### config.mk
export PLATFORM = ihp-sg13g2
export DESIGN_NAME = board_memory_flat
export DESIGN_NICKNAME = d
export VERILOG_FILES = /design/src/rtl/board_pkg.sv /design/src/rtl/board_memory_if.sv /design/src/rtl/board_column.sv /design/src/rtl/board_memory.sv /design/src/flat_wrapper.sv
export SDC_FILE = /design/constraint.sdc
export NUM_CORES = 1
export LEC_CHECK = 0
export BUFFER_PORTS_ARGS = -buffer_cell sg13g2_buf_4
export CORE_AREA = 35 35 162 215
export DETAILED_ROUTE_END_ITERATION = 10
export DIE_AREA = 0 0 197 250
export HOLD_SLACK_MARGIN = 0.1
export PLACE_DENSITY = 0.79
export REMOVE_ABC_BUFFERS = 1
export SLEW_MARGIN = 25
export SYNTH_ARGS = -nofsm -noshare
export SYNTH_HDL_FRONTEND = slang
export SYNTH_SLANG_ARGS = --single-unit
### constraint.sdc
create_clock -name clk -period 2.9 [get_ports clk]
set_input_delay 0.87 -clock clk [delete_from_list [all_inputs] [get_ports clk]]
set_output_delay 0.87 -clock clk [all_outputs]
set_load 0.01 [all_outputs]
### src/rtl/board_pkg.sv
// ----------------------------------------------------------------------------
// board_pkg
// Shared definitions for the connect-four board storage:
//   - default board dimensions (rows x columns)
//   - 2-bit cell codes for empty / player 1 / player 2
//   - drop-engine FSM state encoding
//   - NO_ROW marker reported for a rejected drop
//   - isPlayer helper that tells a legal piece code from an illegal one
// ----------------------------------------------------------------------------
package board_pkg;

   localparam int ROWS_DEFAULT = 6;
   localparam int COLS_DEFAULT = 7;

   localparam logic [1:0] CELL_EMPTY = 2'b00;
   localparam logic [1:0] CELL_P1    = 2'b01;
   localparam logic [1:0] CELL_P2    = 2'b10;

   localparam logic [2:0] NO_ROW = 3'd7;

   typedef enum logic [1:0] {
      ST_IDLE  = 2'd0,
      ST_WRITE = 2'd1,
      ST_CLEAR = 2'd2
   } state_t;

   // Only the two player codes may be dropped; 00 and 11 are rejected
   function automatic logic isPlayer(input logic [1:0] code);
      return (code == CELL_P1) || (code == CELL_P2);
   endfunction

endpackage

### src/rtl/board_memory_if.sv
// ----------------------------------------------------------------------------
// board_memory_if
// Bundles the board's read port, drop handshake, drop result and clear
// control into one connection.
//   slave  : the board itself (serves reads, accepts drops and clears)
//   master : whoever drives moves and reads the board
// Signals:
//   rd_row/rd_col -> rd_data          combinational cell read
//   drop_valid/drop_col/drop_player   drop request, drop_ready handshake
//   drop_done/drop_error/placed_*     result of the last resolved drop
//   clear -> busy                     board clear request and activity flag
//   board_full                        every column is at full height
// ----------------------------------------------------------------------------
interface board_memory_if;

   logic [2:0] rd_row;
   logic [2:0] rd_col;
   logic [1:0] rd_data;
   logic       drop_valid;
   logic [2:0] drop_col;
   logic [1:0] drop_player;
   logic       drop_ready;
   logic       drop_done;
   logic       drop_error;
   logic [2:0] placed_row;
   logic [2:0] placed_col;
   logic       clear;
   logic       busy;
   logic       board_full;

   modport slave (
      input  rd_row, rd_col, drop_valid, drop_col, drop_player, clear,
      output rd_data, drop_ready, drop_done, drop_error,
             placed_row, placed_col, busy, board_full
   );

   modport master (
      output rd_row, rd_col, drop_valid, drop_col, drop_player, clear,
      input  rd_data, drop_ready, drop_done, drop_error,
             placed_row, placed_col, busy, board_full
   );

endinterface

### src/rtl/board_column.sv
// ----------------------------------------------------------------------------
// board_column
// One column of the board: a stack of ROWS 2-bit cells plus the height
// counter that says where the next piece lands (row 0 is the bottom).
// Ports:
//   clk, rst_n        clock, asynchronous active-low reset
//   i_rdRow           read row address; o_rdData is 00 for rows >= ROWS
//   i_push/i_pushData place a piece on top of the stack (ignored when full)
//   i_clearRowEn/i_clearRow  zero one row of the stack this cycle
//   i_clearHeight     drop the height counter back to zero
//   o_height, o_full  current fill height and full flag
// ----------------------------------------------------------------------------
module board_column
   import board_pkg::*;
#(
   parameter int ROWS = ROWS_DEFAULT
) (
   input  logic       clk,
   input  logic       rst_n,
   input  logic [2:0] i_rdRow,
   output logic [1:0] o_rdData,
   input  logic       i_push,
   input  logic [1:0] i_pushData,
   input  logic       i_clearRowEn,
   input  logic [2:0] i_clearRow,
   input  logic       i_clearHeight,
   output logic [2:0] o_height,
   output logic       o_full
);

   localparam logic [2:0] FULL_HEIGHT = 3'(ROWS);

   logic [1:0] r_cells [ROWS];
   logic [2:0] r_height;

   assign o_height = r_height;
   assign o_full   = (r_height == FULL_HEIGHT);

   // Cell storage: a row being cleared wins over a push, and a push lands
   // in the row equal to the current height so pieces stack from the bottom
   always_ff @(posedge clk or negedge rst_n) begin
      if (!rst_n) begin
         for (int r = 0; r < ROWS; r++) begin
            r_cells[r] <= CELL_EMPTY;
         end
      end else begin
         for (int r = 0; r < ROWS; r++) begin
            if (i_clearRowEn && (i_clearRow == 3'(r))) begin
               r_cells[r] <= CELL_EMPTY;
            end else if (i_push && !o_full && (r_height == 3'(r))) begin
               r_cells[r] <= i_pushData;
            end
         end
      end
   end

   // Height counter: cleared at the end of a board clear, otherwise bumped
   // on every push that actually found room
   always_ff @(posedge clk or negedge rst_n) begin
      if (!rst_n) begin
         r_height <= 3'd0;
      end else if (i_clearHeight) begin
         r_height <= 3'd0;
      end else if (i_push && !o_full) begin
         r_height <= r_height + 3'd1;
      end
   end

   // Read mux: rows beyond the stack fall through to the empty default
   always_comb begin
      o_rdData = CELL_EMPTY;
      for (int r = 0; r < ROWS; r++) begin
         if (i_rdRow == 3'(r)) begin
            o_rdData = r_cells[r];
         end
      end
   end

endmodule

### src/rtl/board_memory.sv
// ----------------------------------------------------------------------------
// board_memory
// Connect-four board storage and drop engine. Holds ROWS x COLS 2-bit
// cells in COLS board_column instances, serves combinational reads with
// out-of-range addresses returning 00, places dropped pieces in the lowest
// empty row of a column, and clears the board one row per cycle.
// Ports:
//   clk, rst_n  clock, asynchronous active-low reset
//   bus         board_memory_if slave: read port, drop handshake and
//               result, clear request, busy and board_full status
// ----------------------------------------------------------------------------
module board_memory
   import board_pkg::*;
#(
   parameter int ROWS = ROWS_DEFAULT,
   parameter int COLS = COLS_DEFAULT
) (
   input  logic                 clk,
   input  logic                 rst_n,
   board_memory_if.slave        bus
);

   localparam logic [2:0] LAST_ROW  = 3'(ROWS - 1);
   localparam logic [2:0] COL_LIMIT = 3'(COLS);

   state_t     r_state;
   state_t     w_nextState;

   logic [2:0] r_col;
   logic [1:0] r_player;
   logic [2:0] r_clearRow;
   logic       r_dropDone;
   logic       r_dropError;
   logic [2:0] r_placedRow;
   logic [2:0] r_placedCol;

   logic [1:0]      w_colData   [COLS];
   logic [2:0]      w_colHeight [COLS];
   logic [COLS-1:0] w_colFull;
   logic [COLS-1:0] w_push;
   logic            w_clearRowEn;
   logic            w_clearHeight;
   logic            w_dropReady;
   logic            w_accept;
   logic            w_selFull;
   logic [2:0]      w_selHeight;
   logic            w_dropError;
   logic [1:0]      w_rdData;

   // One column instance per board column; all share the row address and
   // the clear controls, while pushes are steered to a single column
   for (genvar c = 0; c < COLS; c++) begin : g_col
      board_column #(
         .ROWS (ROWS)
      ) u_column (
         .clk           (clk),
         .rst_n         (rst_n),
         .i_rdRow       (bus.rd_row),
         .o_rdData      (w_colData[c]),
         .i_push        (w_push[c]),
         .i_pushData    (r_player),
         .i_clearRowEn  (w_clearRowEn),
         .i_clearRow    (r_clearRow),
         .i_clearHeight (w_clearHeight),
         .o_height      (w_colHeight[c]),
         .o_full        (w_colFull[c])
      );
   end

   // Column select for reads; a column address past the board matches no
   // instance and so reads as empty, which keeps wrapped coordinates from
   // forming false lines in the checker
   always_comb begin
      w_rdData = CELL_EMPTY;
      for (int c = 0; c < COLS; c++) begin
         if (bus.rd_col == 3'(c)) begin
            w_rdData = w_colData[c];
         end
      end
   end

   // Status of the column latched for the pending drop
   always_comb begin
      w_selFull   = 1'b0;
      w_selHeight = 3'd0;
      for (int c = 0; c < COLS; c++) begin
         if (r_col == 3'(c)) begin
            w_selFull   = w_colFull[c];
            w_selHeight = w_colHeight[c];
         end
      end
   end

   // A drop is rejected for a column off the board, a full column, or an
   // illegal piece code; rejected drops leave the board untouched
   assign w_dropError = (r_col >= COL_LIMIT) || w_selFull || !isPlayer(r_player);
   assign w_accept    = bus.drop_valid && w_dropReady;

   // State register
   always_ff @(posedge clk or negedge rst_n) begin
      if (!rst_n) begin
         r_state <= ST_IDLE;
      end else begin
         r_state <= w_nextState;
      end
   end

   // Next-state logic: clear beats a drop offered in the same cycle, a
   // drop resolves in one cycle, and a clear walks every row once
   always_comb begin
      w_nextState = r_state;
      case (r_state)
         ST_IDLE: begin
            if (bus.clear) begin
               w_nextState = ST_CLEAR;
            end else if (w_accept) begin
               w_nextState = ST_WRITE;
            end
         end
         ST_WRITE: begin
            w_nextState = ST_IDLE;
         end
         ST_CLEAR: begin
            if (r_clearRow == LAST_ROW) begin
               w_nextState = ST_IDLE;
            end
         end
         default: begin
            w_nextState = ST_IDLE;
         end
      endcase
   end

   // Output/control decode. drop_ready is also held low during the
   // drop_done cycle so a requester sees one result per accepted drop
   // before the next one can be taken
   always_comb begin
      w_push        = '0;
      w_clearRowEn  = 1'b0;
      w_clearHeight = 1'b0;
      w_dropReady   = 1'b0;
      case (r_state)
         ST_IDLE: begin
            w_dropReady = !bus.clear && !r_dropDone;
         end
         ST_WRITE: begin
            for (int c = 0; c < COLS; c++) begin
               if ((r_col == 3'(c)) && !w_dropError) begin
                  w_push[c] = 1'b1;
               end
            end
         end
         ST_CLEAR: begin
            w_clearRowEn  = 1'b1;
            w_clearHeight = (r_clearRow == LAST_ROW);
         end
         default: begin
            w_dropReady = 1'b0;
         end
      endcase
   end

   // Request capture, clear row counter and drop result registers. The
   // result fields hold their value until the next drop resolves
   always_ff @(posedge clk or negedge rst_n) begin
      if (!rst_n) begin
         r_col       <= 3'd0;
         r_player    <= CELL_EMPTY;
         r_clearRow  <= 3'd0;
         r_dropDone  <= 1'b0;
         r_dropError <= 1'b0;
         r_placedRow <= 3'd0;
         r_placedCol <= 3'd0;
      end else begin
         r_dropDone <= 1'b0;
         if ((r_state == ST_IDLE) && bus.clear) begin
            r_clearRow <= 3'd0;
         end else if (w_accept) begin
            r_col    <= bus.drop_col;
            r_player <= bus.drop_player;
         end
         if (r_state == ST_CLEAR) begin
            r_clearRow <= r_clearRow + 3'd1;
         end
         if (r_state == ST_WRITE) begin
            r_dropDone  <= 1'b1;
            r_dropError <= w_dropError;
            r_placedRow <= w_dropError ? NO_ROW : w_selHeight;
            r_placedCol <= r_col;
         end
      end
   end

   assign bus.rd_data    = w_rdData;
   assign bus.drop_ready = w_dropReady;
   assign bus.drop_done  = r_dropDone;
   assign bus.drop_error = r_dropError;
   assign bus.placed_row = r_placedRow;
   assign bus.placed_col = r_placedCol;
   assign bus.busy       = (r_state != ST_IDLE);
   assign bus.board_full = &w_colFull;

endmodule

### src/flat_wrapper.sv
// flat-port wrapper written by rule: the top's interface ports become plain ports
module board_memory_flat import board_pkg::*;
#(
   parameter int ROWS = ROWS_DEFAULT,
   parameter int COLS = COLS_DEFAULT
)
  (clk, rst_n, bus_rd_row, bus_rd_col, bus_drop_valid, bus_drop_col, bus_drop_player, bus_clear, bus_rd_data, bus_drop_ready, bus_drop_done, bus_drop_error, bus_placed_row, bus_placed_col, bus_busy, bus_board_full);
  board_memory_if bus_i ();
  input  logic clk;
  input  logic rst_n;
  input wire logic [$bits(bus_i.rd_row)-1:0] bus_rd_row;
  input wire logic [$bits(bus_i.rd_col)-1:0] bus_rd_col;
  input wire logic [$bits(bus_i.drop_valid)-1:0] bus_drop_valid;
  input wire logic [$bits(bus_i.drop_col)-1:0] bus_drop_col;
  input wire logic [$bits(bus_i.drop_player)-1:0] bus_drop_player;
  input wire logic [$bits(bus_i.clear)-1:0] bus_clear;
  output wire logic [$bits(bus_i.rd_data)-1:0] bus_rd_data;
  output wire logic [$bits(bus_i.drop_ready)-1:0] bus_drop_ready;
  output wire logic [$bits(bus_i.drop_done)-1:0] bus_drop_done;
  output wire logic [$bits(bus_i.drop_error)-1:0] bus_drop_error;
  output wire logic [$bits(bus_i.placed_row)-1:0] bus_placed_row;
  output wire logic [$bits(bus_i.placed_col)-1:0] bus_placed_col;
  output wire logic [$bits(bus_i.busy)-1:0] bus_busy;
  output wire logic [$bits(bus_i.board_full)-1:0] bus_board_full;
  assign bus_i.rd_row = bus_rd_row;
  assign bus_i.rd_col = bus_rd_col;
  assign bus_i.drop_valid = bus_drop_valid;
  assign bus_i.drop_col = bus_drop_col;
  assign bus_i.drop_player = bus_drop_player;
  assign bus_i.clear = bus_clear;
  assign bus_rd_data = bus_i.rd_data;
  assign bus_drop_ready = bus_i.drop_ready;
  assign bus_drop_done = bus_i.drop_done;
  assign bus_drop_error = bus_i.drop_error;
  assign bus_placed_row = bus_i.placed_row;
  assign bus_placed_col = bus_i.placed_col;
  assign bus_busy = bus_i.busy;
  assign bus_board_full = bus_i.board_full;
  board_memory #(.ROWS(ROWS), .COLS(COLS)) u_core (.clk(clk), .rst_n(rst_n), .bus(bus_i));
endmodule
==> flow_summary.rst, run 1 <==
.. list-table::
   :header-rows: 1

   * - Metric
     - Value
   * - Violation count after the first detailed-routing iteration
     - 541
   * - Arrival time reported for the critical path endpoint
     - 1.88 ns
   * - Number of instances in the synthesized netlist
     - 759
   * - Slew of the pin with the lowest slew margin
     - 0.408 ns
   * - Total of max-cap violations
     - 0
   * - Number of buffers between clock root and the deepest sink
     - 3
   * - Post-synthesis instance area
     - 0.0132 mm²
   * - Min-Delay Path Class
     - flip-flop to flip-flop
   * - Root Buffer Master
     - sg13g2_buf_8
   * - Max VDD drop
     - 6950 µV
   * - Startpoint class of the critical path
     - primary input
   * - Setup Buffers After CTS
     - 0
   * - Total CTS buffers
     - 49
   * - Instance area after placement
     - 0.0135 mm²
   * - Hold_buf cts
     - 0
   * - CTS sink cnt
     - 123
   * - Cell count after placement
     - 789
   * - Routed WL per cell
     - 33.5 µm
   * - Static power due to leakage
     - 548 nW
   * - Total power density per cell area
     - 393 mW/mm²
   * - Dominant delay contributor by cell family on the critical path
     - buffers and inverters
   * - Die Outline Area
     - 0.0493 mm²
   * - Later-pin clock latency in the skew report
     - 0.37 ns
   * - Largest stage delay, worst path
     - 0.15 ns
   * - Required time at the endpoint of the critical path
     - 2.03 ns
   * - Setup violations, final
     - 0
   * - Sequence of cells on the critical path
     - buf_4, buf_2, buf_2, nand3b_1, o21ai_1, a22oi_1, o21ai_1, nand3_1, nand4_1, buf_4
   * - Netlist cell types
     - 32
   * - Total global-route track usage
     - 0.0759
   * - Via count of the routed design
     - 6217
   * - Routed vias/inst
     - 7.37
   * - Pin count of the biggest net entering global routing
     - 17
   * - Util after Layout
     - 0.684
   * - Total buffers and inverters traversed by the critical path
     - 4
   * - Number of diodes
     - 0
   * - Crit. End Element
     - output port
   * - Std-Cell Core Area
     - 0.0220 mm²
   * - Minimum clock period after layout
     - 2.75 ns
   * - Number of remaining DRC errors
     - 0
   * - Share of final-layout standard cells stronger than drive strength 1
     - 0.122
   * - ANT nets after route
     - 0
   * - CTS tree
     - done
   * - Number of non-filler instances in the completed layout
     - 843
   * - Ports placed on the boundary
     - 28
   * - Post-route cell area
     - 0.0151 mm²
   * - Fin Setup TNS
     - 0 ns
   * - Fmax
     - 363 MHz
   * - Std-Cell Rows
     - 46
   * - Die Ht
     - 250 µm
   * - Global-route wire length before repair
     - 42900 µm
   * - Initial core utilization
     - 0.601
   * - Cell at the slowest stage of the critical path
     - sg13g2_buf_2
   * - Violated checks
     - fanout limit
   * - Area Overhead vs Synth
     - 13.8%
   * - Total congestion overflow after global routing
     - 0
   * - Worst rel slew slack
     - 0.837
   * - CTS H-tree lvls
     - 5
   * - Number of I/O port buffers
     - 27
   * - Final weighted congestion of routability-driven global placement
     - 0.506
   * - Final nets
     - 855
   * - Share of the cycle needed by the critical path after routing
     - 0.950
   * - Setup slack of the most critical reg-to-reg path
     - 0.64 ns
   * - Skew final
     - 0.00999 ns
   * - Number of hold violations in the final report
     - 0
   * - Final wirelength
     - 28200 µm
   * - Initial antenna violation count
     - 0
   * - Half-perimeter wire length after detailed placement
     - 21300 µm
   * - Horiz. Die Dim
     - 197 µm
   * - Synthesis-stage register bit count
     - 123
   * - Setup repair after global routing missed its margin
     - false
   * - Result of the run
     - finished, violations left
   * - Max-slew violation total from the final report
     - 0
   * - Critical Path Fanout Max
     - 8
   * - Well tap count
     - 0
   * - CTS clk-pin slew, worst paths
     - 0.02 ns
   * - Max-fanout violation count
     - 1
   * - Seq/Total Area, Yosys
     - 0.455
   * - Detailed-routing iteration count for the pre-antenna-repair pass
     - 5
   * - Via count of the first global-routing pass
     - 5990
   * - Syn_area_per_cell
     - 17.4 µm²
   * - Yosys warning total
     - 1
   * - Path type of the worst setup path
     - primary input to output port
state kept, by name, summed over array words and instances, names as in the netlist:
signal                          count
u_core.bus.drop_done                1
u_core.bus.drop_error               1
u_core.bus.placed_col               3
u_core.bus.placed_row               3
u_core.g_col.u_column.o_height     21
u_core.g_col.u_column.r_cells      84
u_core.r_clearRow                   3
u_core.r_col                        3
u_core.r_player                     2
u_core.r_state                      2
cells in the final DEF, fill, tap and decap left out, drive strengths merged:
cell	count
mux4	8
nor2	32
nor4	16
buf	155
inv	31
nand4	19
nor2b	103
nand3	29
a21oi	40
or4	8
xnor2	2
dfrbpq	123
a22oi	17
a21o	4
or2	6
or3	16
nand3b	13
a221oi	5
nand2b	14
o21ai	33
nor3	22
and2	5
mux2	108
and3	2
nand2	32
layer usage:
layer,vias up,wire [µm],GRT usage
Metal1,2936,-,-
Metal2,2942,14800,0.204
Metal3,334,11100,0.105
Metal4,5,2320,0.00521
Metal5,-,17,0
cells in the mapped netlist:
master,instances,area share
sg13g2_dfrbpq_1,123,0.46
sg13g2_mux2_1,108,0.15
sg13g2_nor2b_1,103,0.071
sg13g2_buf_1,48,0.026
sg13g2_a21oi_1,40,0.027
sg13g2_o21ai_1,33,0.023
sg13g2_nand2_1,32,0.018
sg13g2_nor2_1,31,0.017
sg13g2_nand3_1,29,0.020
sg13g2_inv_1,26,0.011
sg13g2_buf_2,19,0.013
sg13g2_nand4_1,19,0.016
sg13g2_a22oi_1,17,0.014
sg13g2_nor3_1,16,0.011
sg13g2_or3_1,16,0.015
sg13g2_nand2b_1,13,0.0089
sg13g2_nand3b_1,13,0.012
sg13g2_mux4_1,8,0.023
sg13g2_nor4_1,8,0.0066
sg13g2_nor4_2,8,0.013
sg13g2_or4_1,8,0.0088
sg13g2_nor3_2,6,0.0074
sg13g2_or2_1,6,0.0041
sg13g2_a221oi_1,5,0.0055
sg13g2_and2_1,5,0.0034
sg13g2_buf_4,5,0.0055
sg13g2_a21o_1,4,0.0038
sg13g2_buf_8,4,0.0071
sg13g2_and3_1,2,0.0019
sg13g2_xnor2_1,2,0.0022
sg13g2_nand2b_2,1,0.0011
sg13g2_nor2_2,1,0.00082
report_power, final:
group          switching [W]  internal [W]
clock network       0.000657       0.00164
registers           0.000101       0.00246
logic               0.000699      0.000373
total                0.00146       0.00447
cells by family (layout without fill, tap and decap cells):
| family | Yosys count | in the layout | synth area share |
|---|---|---|---|
| AO/OA/AOI/OAI | 99 | 99 | 0.0733 |
| XOR/XNOR | 2 | 2 | 0.00219 |
| buffers and inverters | 102 | 186 | 0.0626 |
| flip-flops | 123 | 123 | 0.455 |
| multiplexers | 116 | 116 | 0.171 |
| AND/OR/NAND/NOR | 317 | 317 | 0.236 |
what timing repair did:
action / CTS / global route
setup endpoints to repair: 0 / 1
gates resized for setup: 0 / 2
hold endpoints to repair: 0 / 0
through the flow:
step	worst slack [ns]	total power [W]	hold slack, ns
after floorplan	0.281	0.00314	0.273
after global placement	0.189	0.00360	0.284
after detailed placement	0.128	0.00363	0.285
after CTS	0.123	0.00592	0.297
after global routing	0.0187	0.00613	0.316
final	0.146	0.00593	0.298
worst min-delay path, delay by kind of cell (launching register included):
| family | cells | cell delay (ns) |
|---|---|---|
| compound gates | 1 | 0.05 |
| flops | 1 | 0.17 |
| buf+inv | 1 | 0.03 |
final cells by class:
| class | count | area [µm²] |
|---|---|---|
| repair buffers | 106 | 985 |
| multi-input cells | 534 | 6380 |
| clock inverters | 5 | 27.2 |
| clock buffers | 49 | 1500 |
| inverters | 26 | 142 |
| fillers | 974 | 6970 |
| flip-flops and latches | 123 | 6030 |
worst paths after layout:
path	startpoint	endpoint	depth (start not counted)
worst max-delay path	bus_rd_row[2]	bus_rd_data[0]	10
worst min-delay path	u_core.bus.placed_row[0]	u_core.bus.placed_row[0]	2
worst max register to register	u_core.r_col[0]	u_core.g_col[6].u_column.r_cells[7]	10
worst min register to register	u_core.bus.placed_row[0]	u_core.bus.placed_row[0]	2
max in group asynchronous	rst_n	u_core.g_col[1].u_column.r_cells[7]	4
min in group asynchronous	rst_n	u_core.bus.placed_col[2]	1
No activity file was read; power rests on OpenSTA's default activity.
==> run 2, diff against run 1 <==
==> constraint.sdc (replaced) <==
create_clock -name clk -period 3.15 [get_ports clk]
set_input_delay 0.945 -clock clk [delete_from_list [all_inputs] [get_ports clk]]
set_output_delay 0.945 -clock clk [all_outputs]
set_load 0.01 [all_outputs]
==> flow_summary.rst, run 2 (synthesized netlist as in run 1, its figures left out) <==
.. list-table::
   :header-rows: 1

   * - Metric
     - Value
   * - Initial core utilization
     - 0.601 (unchanged)
   * - Later-pin clock latency in the skew report
     - 0.37 ns (about the same)
   * - Library cell appearing most often on the critical path
     - sg13g2_buf_4
   * - Die Ht
     - 250 µm (unchanged)
   * - Well tap count
     - 0 (unchanged)
   * - Setup Buffers After CTS
     - 0 (unchanged)
   * - Total CTS buffers
     - 49 (unchanged)
   * - Share of final-layout standard cells stronger than drive strength 1
     - 0.112 (-0.0107)
   * - Routed WL per cell
     - 33.1 µm (-1.2%)
   * - Setup violations, final
     - 0 (unchanged)
   * - Number of I/O port buffers
     - 27 (unchanged)
   * - Via count of the first global-routing pass
     - 6118 (+2.1%)
   * - Sequence of cells on the critical path
     - buf_4, buf_1, mux4_1, nor2b_1, nor4_1, a22oi_1, nand4_1, buf_4
   * - CTS sink cnt
     - 123 (unchanged)
   * - Routed vias/inst
     - 7.36 (-0.24%)
   * - Number of resized instances in the post-cts repair step
     - 0 (unchanged)
   * - Number of diodes
     - 0 (unchanged)
   * - Most common cell after layout, fill and taps aside
     - sg13g2_dfrbpq_1
   * - Max-slew violation total from the final report
     - 0 (unchanged)
   * - Number of buffers between clock root and the deepest sink
     - 3 (unchanged)
   * - Largest stage delay, worst path
     - 0.28 ns (+0.13 ns)
   * - Global-route wire length before repair
     - 43100 µm (+0.35%)
   * - Crit. End Element
     - output port
   * - Total buffers and inverters traversed by the critical path
     - 3 (-1)
   * - Detailed-routing iteration count for the pre-antenna-repair pass
     - 5 (unchanged)
   * - Final weighted congestion of routability-driven global placement
     - 0.501 (-0.83%)
   * - Arrival time reported for the critical path endpoint
     - 2.03 ns (+0.15 ns)
   * - Std-Cell Core Area
     - 0.0220 mm² (unchanged)
   * - Fin Setup TNS
     - 0 ns (unchanged)
   * - Max-fanout violation count
     - 1 (unchanged)
   * - Critical Path Fanout Max
     - 8 (unchanged)
   * - Static power due to leakage
     - 546 nW (-0.41%)
   * - Part of the total power dissipated in sequential elements
     - 0.432 (about the same)
   * - Die Outline Area
     - 0.0493 mm² (unchanged)
   * - CTS clk-pin slew, worst paths
     - 0.02 ns (about the same)
   * - Footprint of the flip-flops and latches
     - 0.00603 mm² (unchanged)
   * - Fmax
     - 336 MHz
   * - Required time at the endpoint of the critical path
     - 2.20 ns (+0.17 ns)
   * - Setup repair after global routing missed its margin
     - false
   * - Hold_buf cts
     - 0 (unchanged)
   * - Via count of the routed design
     - 6202 (-0.24%)
   * - Violated checks
     - fanout limit
   * - Area Overhead vs Synth
     - 13.7%
   * - Net switching share of the total power
     - 0.245 (-0.000325)
   * - Net switching power
     - 0.00134 W (-8.2%)
   * - CTS H-tree lvls
     - 5 (unchanged)
   * - Worst rel slew slack
     - 0.763 (-0.0740)
   * - Highest-count cells in the layout ignoring fill and taps
     - 123 x sg13g2_dfrbpq_1, 108 x sg13g2_mux2_1, 103 x sg13g2_nor2b_1, 77 x sg13g2_buf_1, 40 x sg13g2_a21oi_1
   * - Final-layout fill cell count
     - 989 (+1.5%)
   * - Number of hold violations in the final report
     - 0 (unchanged)
   * - Result of the run
     - finished, violations left
   * - Final nets
     - 855 (unchanged)
   * - Violation count after the first detailed-routing iteration
     - 465 (-14%)
   * - Internal power
     - 0.00411 W (-8.0%)
   * - Share of power burned in combinational logic
     - 0.181 (about the same)
   * - Total global-route track usage
     - 0.0759 (about the same)
   * - Min-Delay Path Class
     - flip-flop to flip-flop
   * - Total of max-cap violations
     - 0 (unchanged)
   * - Startpoint class of the critical path
     - primary input
   * - Clock network fraction of design power
     - 0.387 (about the same)
   * - Horiz. Die Dim
     - 197 µm (unchanged)
   * - Largest register by flop count
     - u_core.g_col.u_column.r_cells
   * - Minimum clock period after layout
     - 2.98 ns
   * - Half-perimeter wire length after detailed placement
     - 21600 µm (+1.5%)
   * - Number of non-filler instances in the completed layout
     - 843 (unchanged)
   * - Final wirelength
     - 27900 µm (-1.2%)
   * - Cell count after placement
     - 789 (unchanged)
   * - ANT nets after route
     - 0 (unchanged)
   * - Max reg flops
     - 84 (unchanged)
   * - Total congestion overflow after global routing
     - 0 (unchanged)
   * - Skew final
     - 0.00726 ns (-0.00273 ns)
   * - Total power density per cell area
     - 362 mW/mm² (-8.0%)
   * - Initial antenna violation count
     - 0 (unchanged)
   * - Slew of the pin with the lowest slew margin
     - 0.594 ns (+0.186 ns)
   * - Pin count of the biggest net entering global routing
     - 17 (unchanged)
   * - Root Buffer Master
     - sg13g2_buf_8
   * - Cell at the slowest stage of the critical path
     - sg13g2_mux4_1
   * - CTS tree
     - done
   * - Area of combinational cells with multiple inputs
     - 0.00638 mm² (unchanged)
   * - Number of remaining DRC errors
     - 0 (unchanged)
   * - Share of the cycle needed by the critical path after routing
     - 0.945
   * - Dominant delay contributor by cell family on the critical path
     - buffers and inverters
   * - Path type of the worst setup path
     - primary input to output port
   * - Max VDD drop
     - 4600 µV (-34%)
   * - Std-Cell Rows
     - 46 (unchanged)
   * - Ports placed on the boundary
     - 28 (unchanged)
-- run 2: path summary, 6_finish.rpt --
path	to	depth (start not counted)	start	slack [ns]
min in group asynchronous	u_core.bus.placed_col[2]	2	rst_n	0.97
max	bus_rd_data[1]	8	bus_rd_row[2]	0.17
max in group asynchronous	u_core.g_col[0].u_column.r_cells[10]	4	rst_n	1.63
min reg2reg	u_core.bus.placed_col[1]	2	u_core.bus.placed_col[1]	0.29
max reg2reg	u_core.g_col[4].u_column.r_cells[8]	10	u_core.r_col[2]	0.73
min	u_core.bus.placed_col[1]	2	u_core.bus.placed_col[1]	0.29
-- run 2: through the flow --
step           hold WS [ns]  setup slack (ns)   util  instance area [µm²]  power, W
3_5_place_dp          0.287             0.209  0.614                13500   0.00333
6_report              0.293             0.174  0.683                15100   0.00545
4_1_cts               0.295             0.199  0.683                15100   0.00544
3_3_place_gp          0.281             0.238  0.614                13500   0.00331
2_1_floorplan         0.273             0.467      -                12600   0.00289
5_1_grt               0.318             0.122  0.683                15100   0.00563
-- run 2: power groups by stage --
stage | registers, W | logic [W] | clock network [W]
3_3_place_gp | 0.00236 | 0.000943 | 0
5_1_grt | 0.00236 | 0.00107 | 0.00220
2_1_floorplan | 0.00239 | 0.000506 | 0
3_5_place_dp | 0.00237 | 0.000965 | 0
4_1_cts | 0.00235 | 0.000974 | 0.00211
6_report | 0.00235 | 0.000988 | 0.00211
-- run 2: final cells by class --
type	instances	share of cell area
clock inverter	5	0.00181
sequential	123	0.400
timing repair buffer	106	0.0644
multi-input combinational	534	0.424
clock buffer	49	0.0999
inverter	26	0.00940
-- run 2: worst register-to-register path, stage delays in order, from the launching register on --
cell and delay [ns]:
sg13g2_dfrbpq_1 0.19, sg13g2_buf_1 0.20, sg13g2_buf_1 0.21, sg13g2_nor2b_1 0.11, sg13g2_a221oi_1 0.19, sg13g2_buf_1 0.21
sg13g2_nand3_1 0.39, sg13g2_buf_2 0.23, sg13g2_buf_1 0.16, sg13g2_nor4_2 0.19, sg13g2_mux2_1 0.20
-- run 2: layer usage --
layer   up-vias  routed length, µm  global-route usage
Metal1     2963                  -                   -
Metal2     2898              14500               0.200
Metal3      339              11100               0.106
Metal4        2               2290             0.00820
Metal5        -                  1                   0
==> run 3, diff against run 2 <==
--- a/config.mk
+++ b/config.mk
@@ -6,10 +6,11 @@
 export NUM_CORES = 1
 export LEC_CHECK = 0
 export BUFFER_PORTS_ARGS = -buffer_cell sg13g2_buf_4
-export CORE_AREA = 35 35 162 215
+export CORE_AREA = 35 35 178 195
 export DETAILED_ROUTE_END_ITERATION = 10
-export DIE_AREA = 0 0 197 250
+export DIE_AREA = 0 0 213 230
 export HOLD_SLACK_MARGIN = 0.1
+export MAX_ROUTING_LAYER = Metal4
 export PLACE_DENSITY = 0.79
 export REMOVE_ABC_BUFFERS = 1
 export SLEW_MARGIN = 25
==> flow_summary.rst, run 3 (synthesized netlist as in run 1, its figures left out) <==
.. list-table::
   :header-rows: 1

   * - Metric
     - Value
   * - Result of the run
     - finished, violations left
   * - Final wirelength
     - 27400 µm (-1.6%)
   * - Initial core utilization
     - 0.599 (-0.00163)
   * - Ports placed on the boundary
     - 28 (unchanged)
   * - CTS clk-pin slew, worst paths
     - 0.02 ns (about the same)
   * - Max-slew violation total from the final report
     - 0 (unchanged)
   * - Worst reg2reg path startpoint
     - u_core.r_col[2]
   * - Footprint of the flip-flops and latches
     - 0.00603 mm² (unchanged)
   * - Well tap count
     - 0 (unchanged)
   * - Root Buffer Master
     - sg13g2_buf_8
   * - Worst rel slew slack
     - 0.796 (+0.0330)
   * - Max VDD drop
     - 6230 µV (+36%)
   * - Std-Cell Rows
     - 41 (-11%)
   * - Crit. End Element
     - output port
   * - Metal4 wirelength from detailed routing
     - 2100 µm (-8.5%)
   * - Total of max-cap violations
     - 0 (unchanged)
   * - Setup slack of the most critical reg-to-reg path
     - 0.88 ns (+0.15 ns)
   * - Largest register by flop count
     - u_core.g_col.u_column.r_cells
   * - Share of final-layout standard cells stronger than drive strength 1
     - 0.112 (+0.000787)
   * - Via count of the routed design
     - 6170 (-0.52%)
   * - ANT nets after route
     - 0 (unchanged)
   * - Global-route wire length before repair
     - 42600 µm (-1.1%)
   * - Number of remaining DRC errors
     - 0 (unchanged)
   * - Violated checks
     - fanout limit
   * - Depth of the most critical reg-to-reg path
     - 11 (+1)
   * - Final weighted congestion of routability-driven global placement
     - 0.650 (+30%)
   * - Total power density per cell area
     - 361 mW/mm² (-0.34%)
   * - Final hold slack
     - 0.297 ns (+0.00439 ns)
   * - Slew of the pin with the lowest slew margin
     - 0.511 ns (-0.0826 ns)
   * - Horiz. Die Dim
     - 213 µm (+8.1%)
   * - Instance area after placement
     - 0.0135 mm² (+0.17%)
   * - Max-fanout violation count
     - 1 (unchanged)
   * - Path type of the worst setup path
     - primary input to output port
   * - Via count of the first global-routing pass
     - 6108 (-0.16%)
   * - Total CTS buffers
     - 49 (unchanged)
   * - Number of buffers between clock root and the deepest sink
     - 3 (unchanged)
   * - Number of diodes
     - 0 (unchanged)
   * - Metal3 wire len
     - 11800 µm (+5.8%)
   * - CTS tree
     - done
   * - Die Outline Area
     - 0.0490 mm² (-0.53%)
   * - Setup repair after global routing missed its margin
     - false
   * - CTS sink cnt
     - 123 (unchanged)
   * - Final-layout fill cell count
     - 970 (-1.9%)
   * - Min-Delay Path Class
     - flip-flop to flip-flop
   * - Std-Cell Core Area
     - 0.0221 mm² (+0.27%)
   * - Half-perimeter wire length after detailed placement
     - 21100 µm (-2.2%)
   * - Total global-route track usage
     - 0.104 (+0.0285)
   * - Violation count after the first detailed-routing iteration
     - 488 (+4.9%)
   * - Routed WL per cell
     - 32.4 µm (-2.0%)
   * - Total congestion overflow after global routing
     - 0 (unchanged)
   * - Pin count of the biggest net entering global routing
     - 17 (unchanged)
   * - Routed vias/inst
     - 7.29 (-0.87%)
   * - End of the critical path
     - bus_rd_data[1]
   * - Startpoint of the most critical setup path
     - bus_rd_row[0]
   * - Max reg flops
     - 84 (unchanged)
   * - CTS H-tree lvls
     - 5 (unchanged)
   * - Minimum clock period after layout
     - 2.98 ns (+0.00460 ns)
   * - Critical Path Fanout Max
     - 8 (unchanged)
   * - Wire length the detailed router placed on Metal2
     - 13600 µm (-6.2%)
   * - Fmax
     - 335 MHz (-0.15%)
   * - Die Ht
     - 230 µm (-8.0%)
   * - Area of combinational cells with multiple inputs
     - 0.00638 mm² (unchanged)
   * - Number of hold violations in the final report
     - 0 (unchanged)
   * - Share of the cycle needed by the critical path after routing
     - 0.946 (+0.00146)
   * - Reg2Reg Capture Point
     - u_core.g_col[0].u_column.r_cells[1]
   * - Setup Buffers After CTS
     - 0 (unchanged)
   * - Detailed-routing iteration count for the pre-antenna-repair pass
     - 4 (-1)
   * - Most common cell after layout, fill and taps aside
     - sg13g2_dfrbpq_1
   * - Startpoint class of the critical path
     - primary input
   * - Number of I/O port buffers
     - 27 (unchanged)
   * - Highest-count cells in the layout ignoring fill and taps
     - 123 x sg13g2_dfrbpq_1, 108 x sg13g2_mux2_1, 103 x sg13g2_nor2b_1, 79 x sg13g2_buf_1, 40 x sg13g2_a21oi_1
   * - Util after Layout
     - 0.682 (-0.000783)
   * - Final nets
     - 858 (+0.35%)
   * - Static power due to leakage
     - 551 nW (+0.87%)
   * - Post-route cell area
     - 0.0151 mm² (+0.16%)
   * - Skew final
     - 0.00681 ns (-0.000447 ns)
   * - Area Overhead vs Synth
     - 13.9%
   * - Setup violations, final
     - 0 (unchanged)
   * - Required time at the endpoint of the critical path
     - 2.20 ns (about the same)
   * - Later-pin clock latency in the skew report
     - 0.37 ns (about the same)
   * - Initial antenna violation count
     - 0 (unchanged)
   * - Fin Setup TNS
     - 0 ns (unchanged)
   * - Arrival time reported for the critical path endpoint
     - 2.04 ns (about the same)
   * - Hold_buf cts
     - 0 (unchanged)
   * - Number of resized instances in the post-cts repair step
     - 0 (unchanged)
-- run 3: how the worst min path moves through the flow --
| stage | to | cells past startpoint | start |
|---|---|---|---|
| after global routing | u_core.bus.placed_col[1] | 2 | u_core.bus.placed_col[1] |
| after global placement | u_core.bus.placed_col[0] | 2 | u_core.bus.placed_col[0] |
| final | u_core.bus.placed_col[1] | 2 | u_core.bus.placed_col[1] |
| after detailed placement | u_core.bus.placed_col[1] | 2 | u_core.bus.placed_col[1] |
| after floorplan | u_core.g_col[3].u_column.r_cells[3] | 2 | u_core.g_col[3].u_column.r_cells[3] |
| after CTS | u_core.bus.placed_col[1] | 2 | u_core.bus.placed_col[1] |
-- run 3: power breakdown --
group	internal (W)	switching [W]	total, W
registers	0.00227	0.0000817	0.00235
clock network	0.00151	0.000599	0.00211
logic	0.000345	0.000642	0.000987
total	0.00412	0.00132	0.00544
-- run 3: cell type report --
type                            instances  area share
Multi-Input combinational cell        534       0.423
Sequential cell                       123       0.400
Clock buffer                           49      0.0998
Timing Repair Buffer                  109      0.0658
Inverter                               26     0.00939
Clock inverter                          5     0.00181
-- run 3: critical path, stage by stage --
cell,delay (ns)
sg13g2_buf_4,0.09
sg13g2_buf_2,0.14
sg13g2_buf_1,0.17
sg13g2_mux4_1,0.17
sg13g2_nor2b_1,0.09
sg13g2_nor4_1,0.06
sg13g2_a22oi_1,0.10
sg13g2_nand4_1,0.14
sg13g2_buf_4,0.12
-- run 3: per-layer routing --
metal   part of all wire  vias up  track usage
Metal5                 0        -            -
Metal4             0.076        0      0.00627
Metal3              0.43      307        0.113
Metal2              0.50     2922        0.191
Metal1                 -     2941            -
-- run 3: metrics by stage --
stage | setup slack [ns] | power [W] | instances
6_report | 0.169 | 0.00544 | 846
5_1_grt | 0.0700 | 0.00563 | 846
4_1_cts | 0.183 | 0.00544 | 846
3_5_place_dp | 0.192 | 0.00333 | 792
3_3_place_gp | 0.271 | 0.00329 | 792
2_1_floorplan | 0.467 | 0.00289 | 683
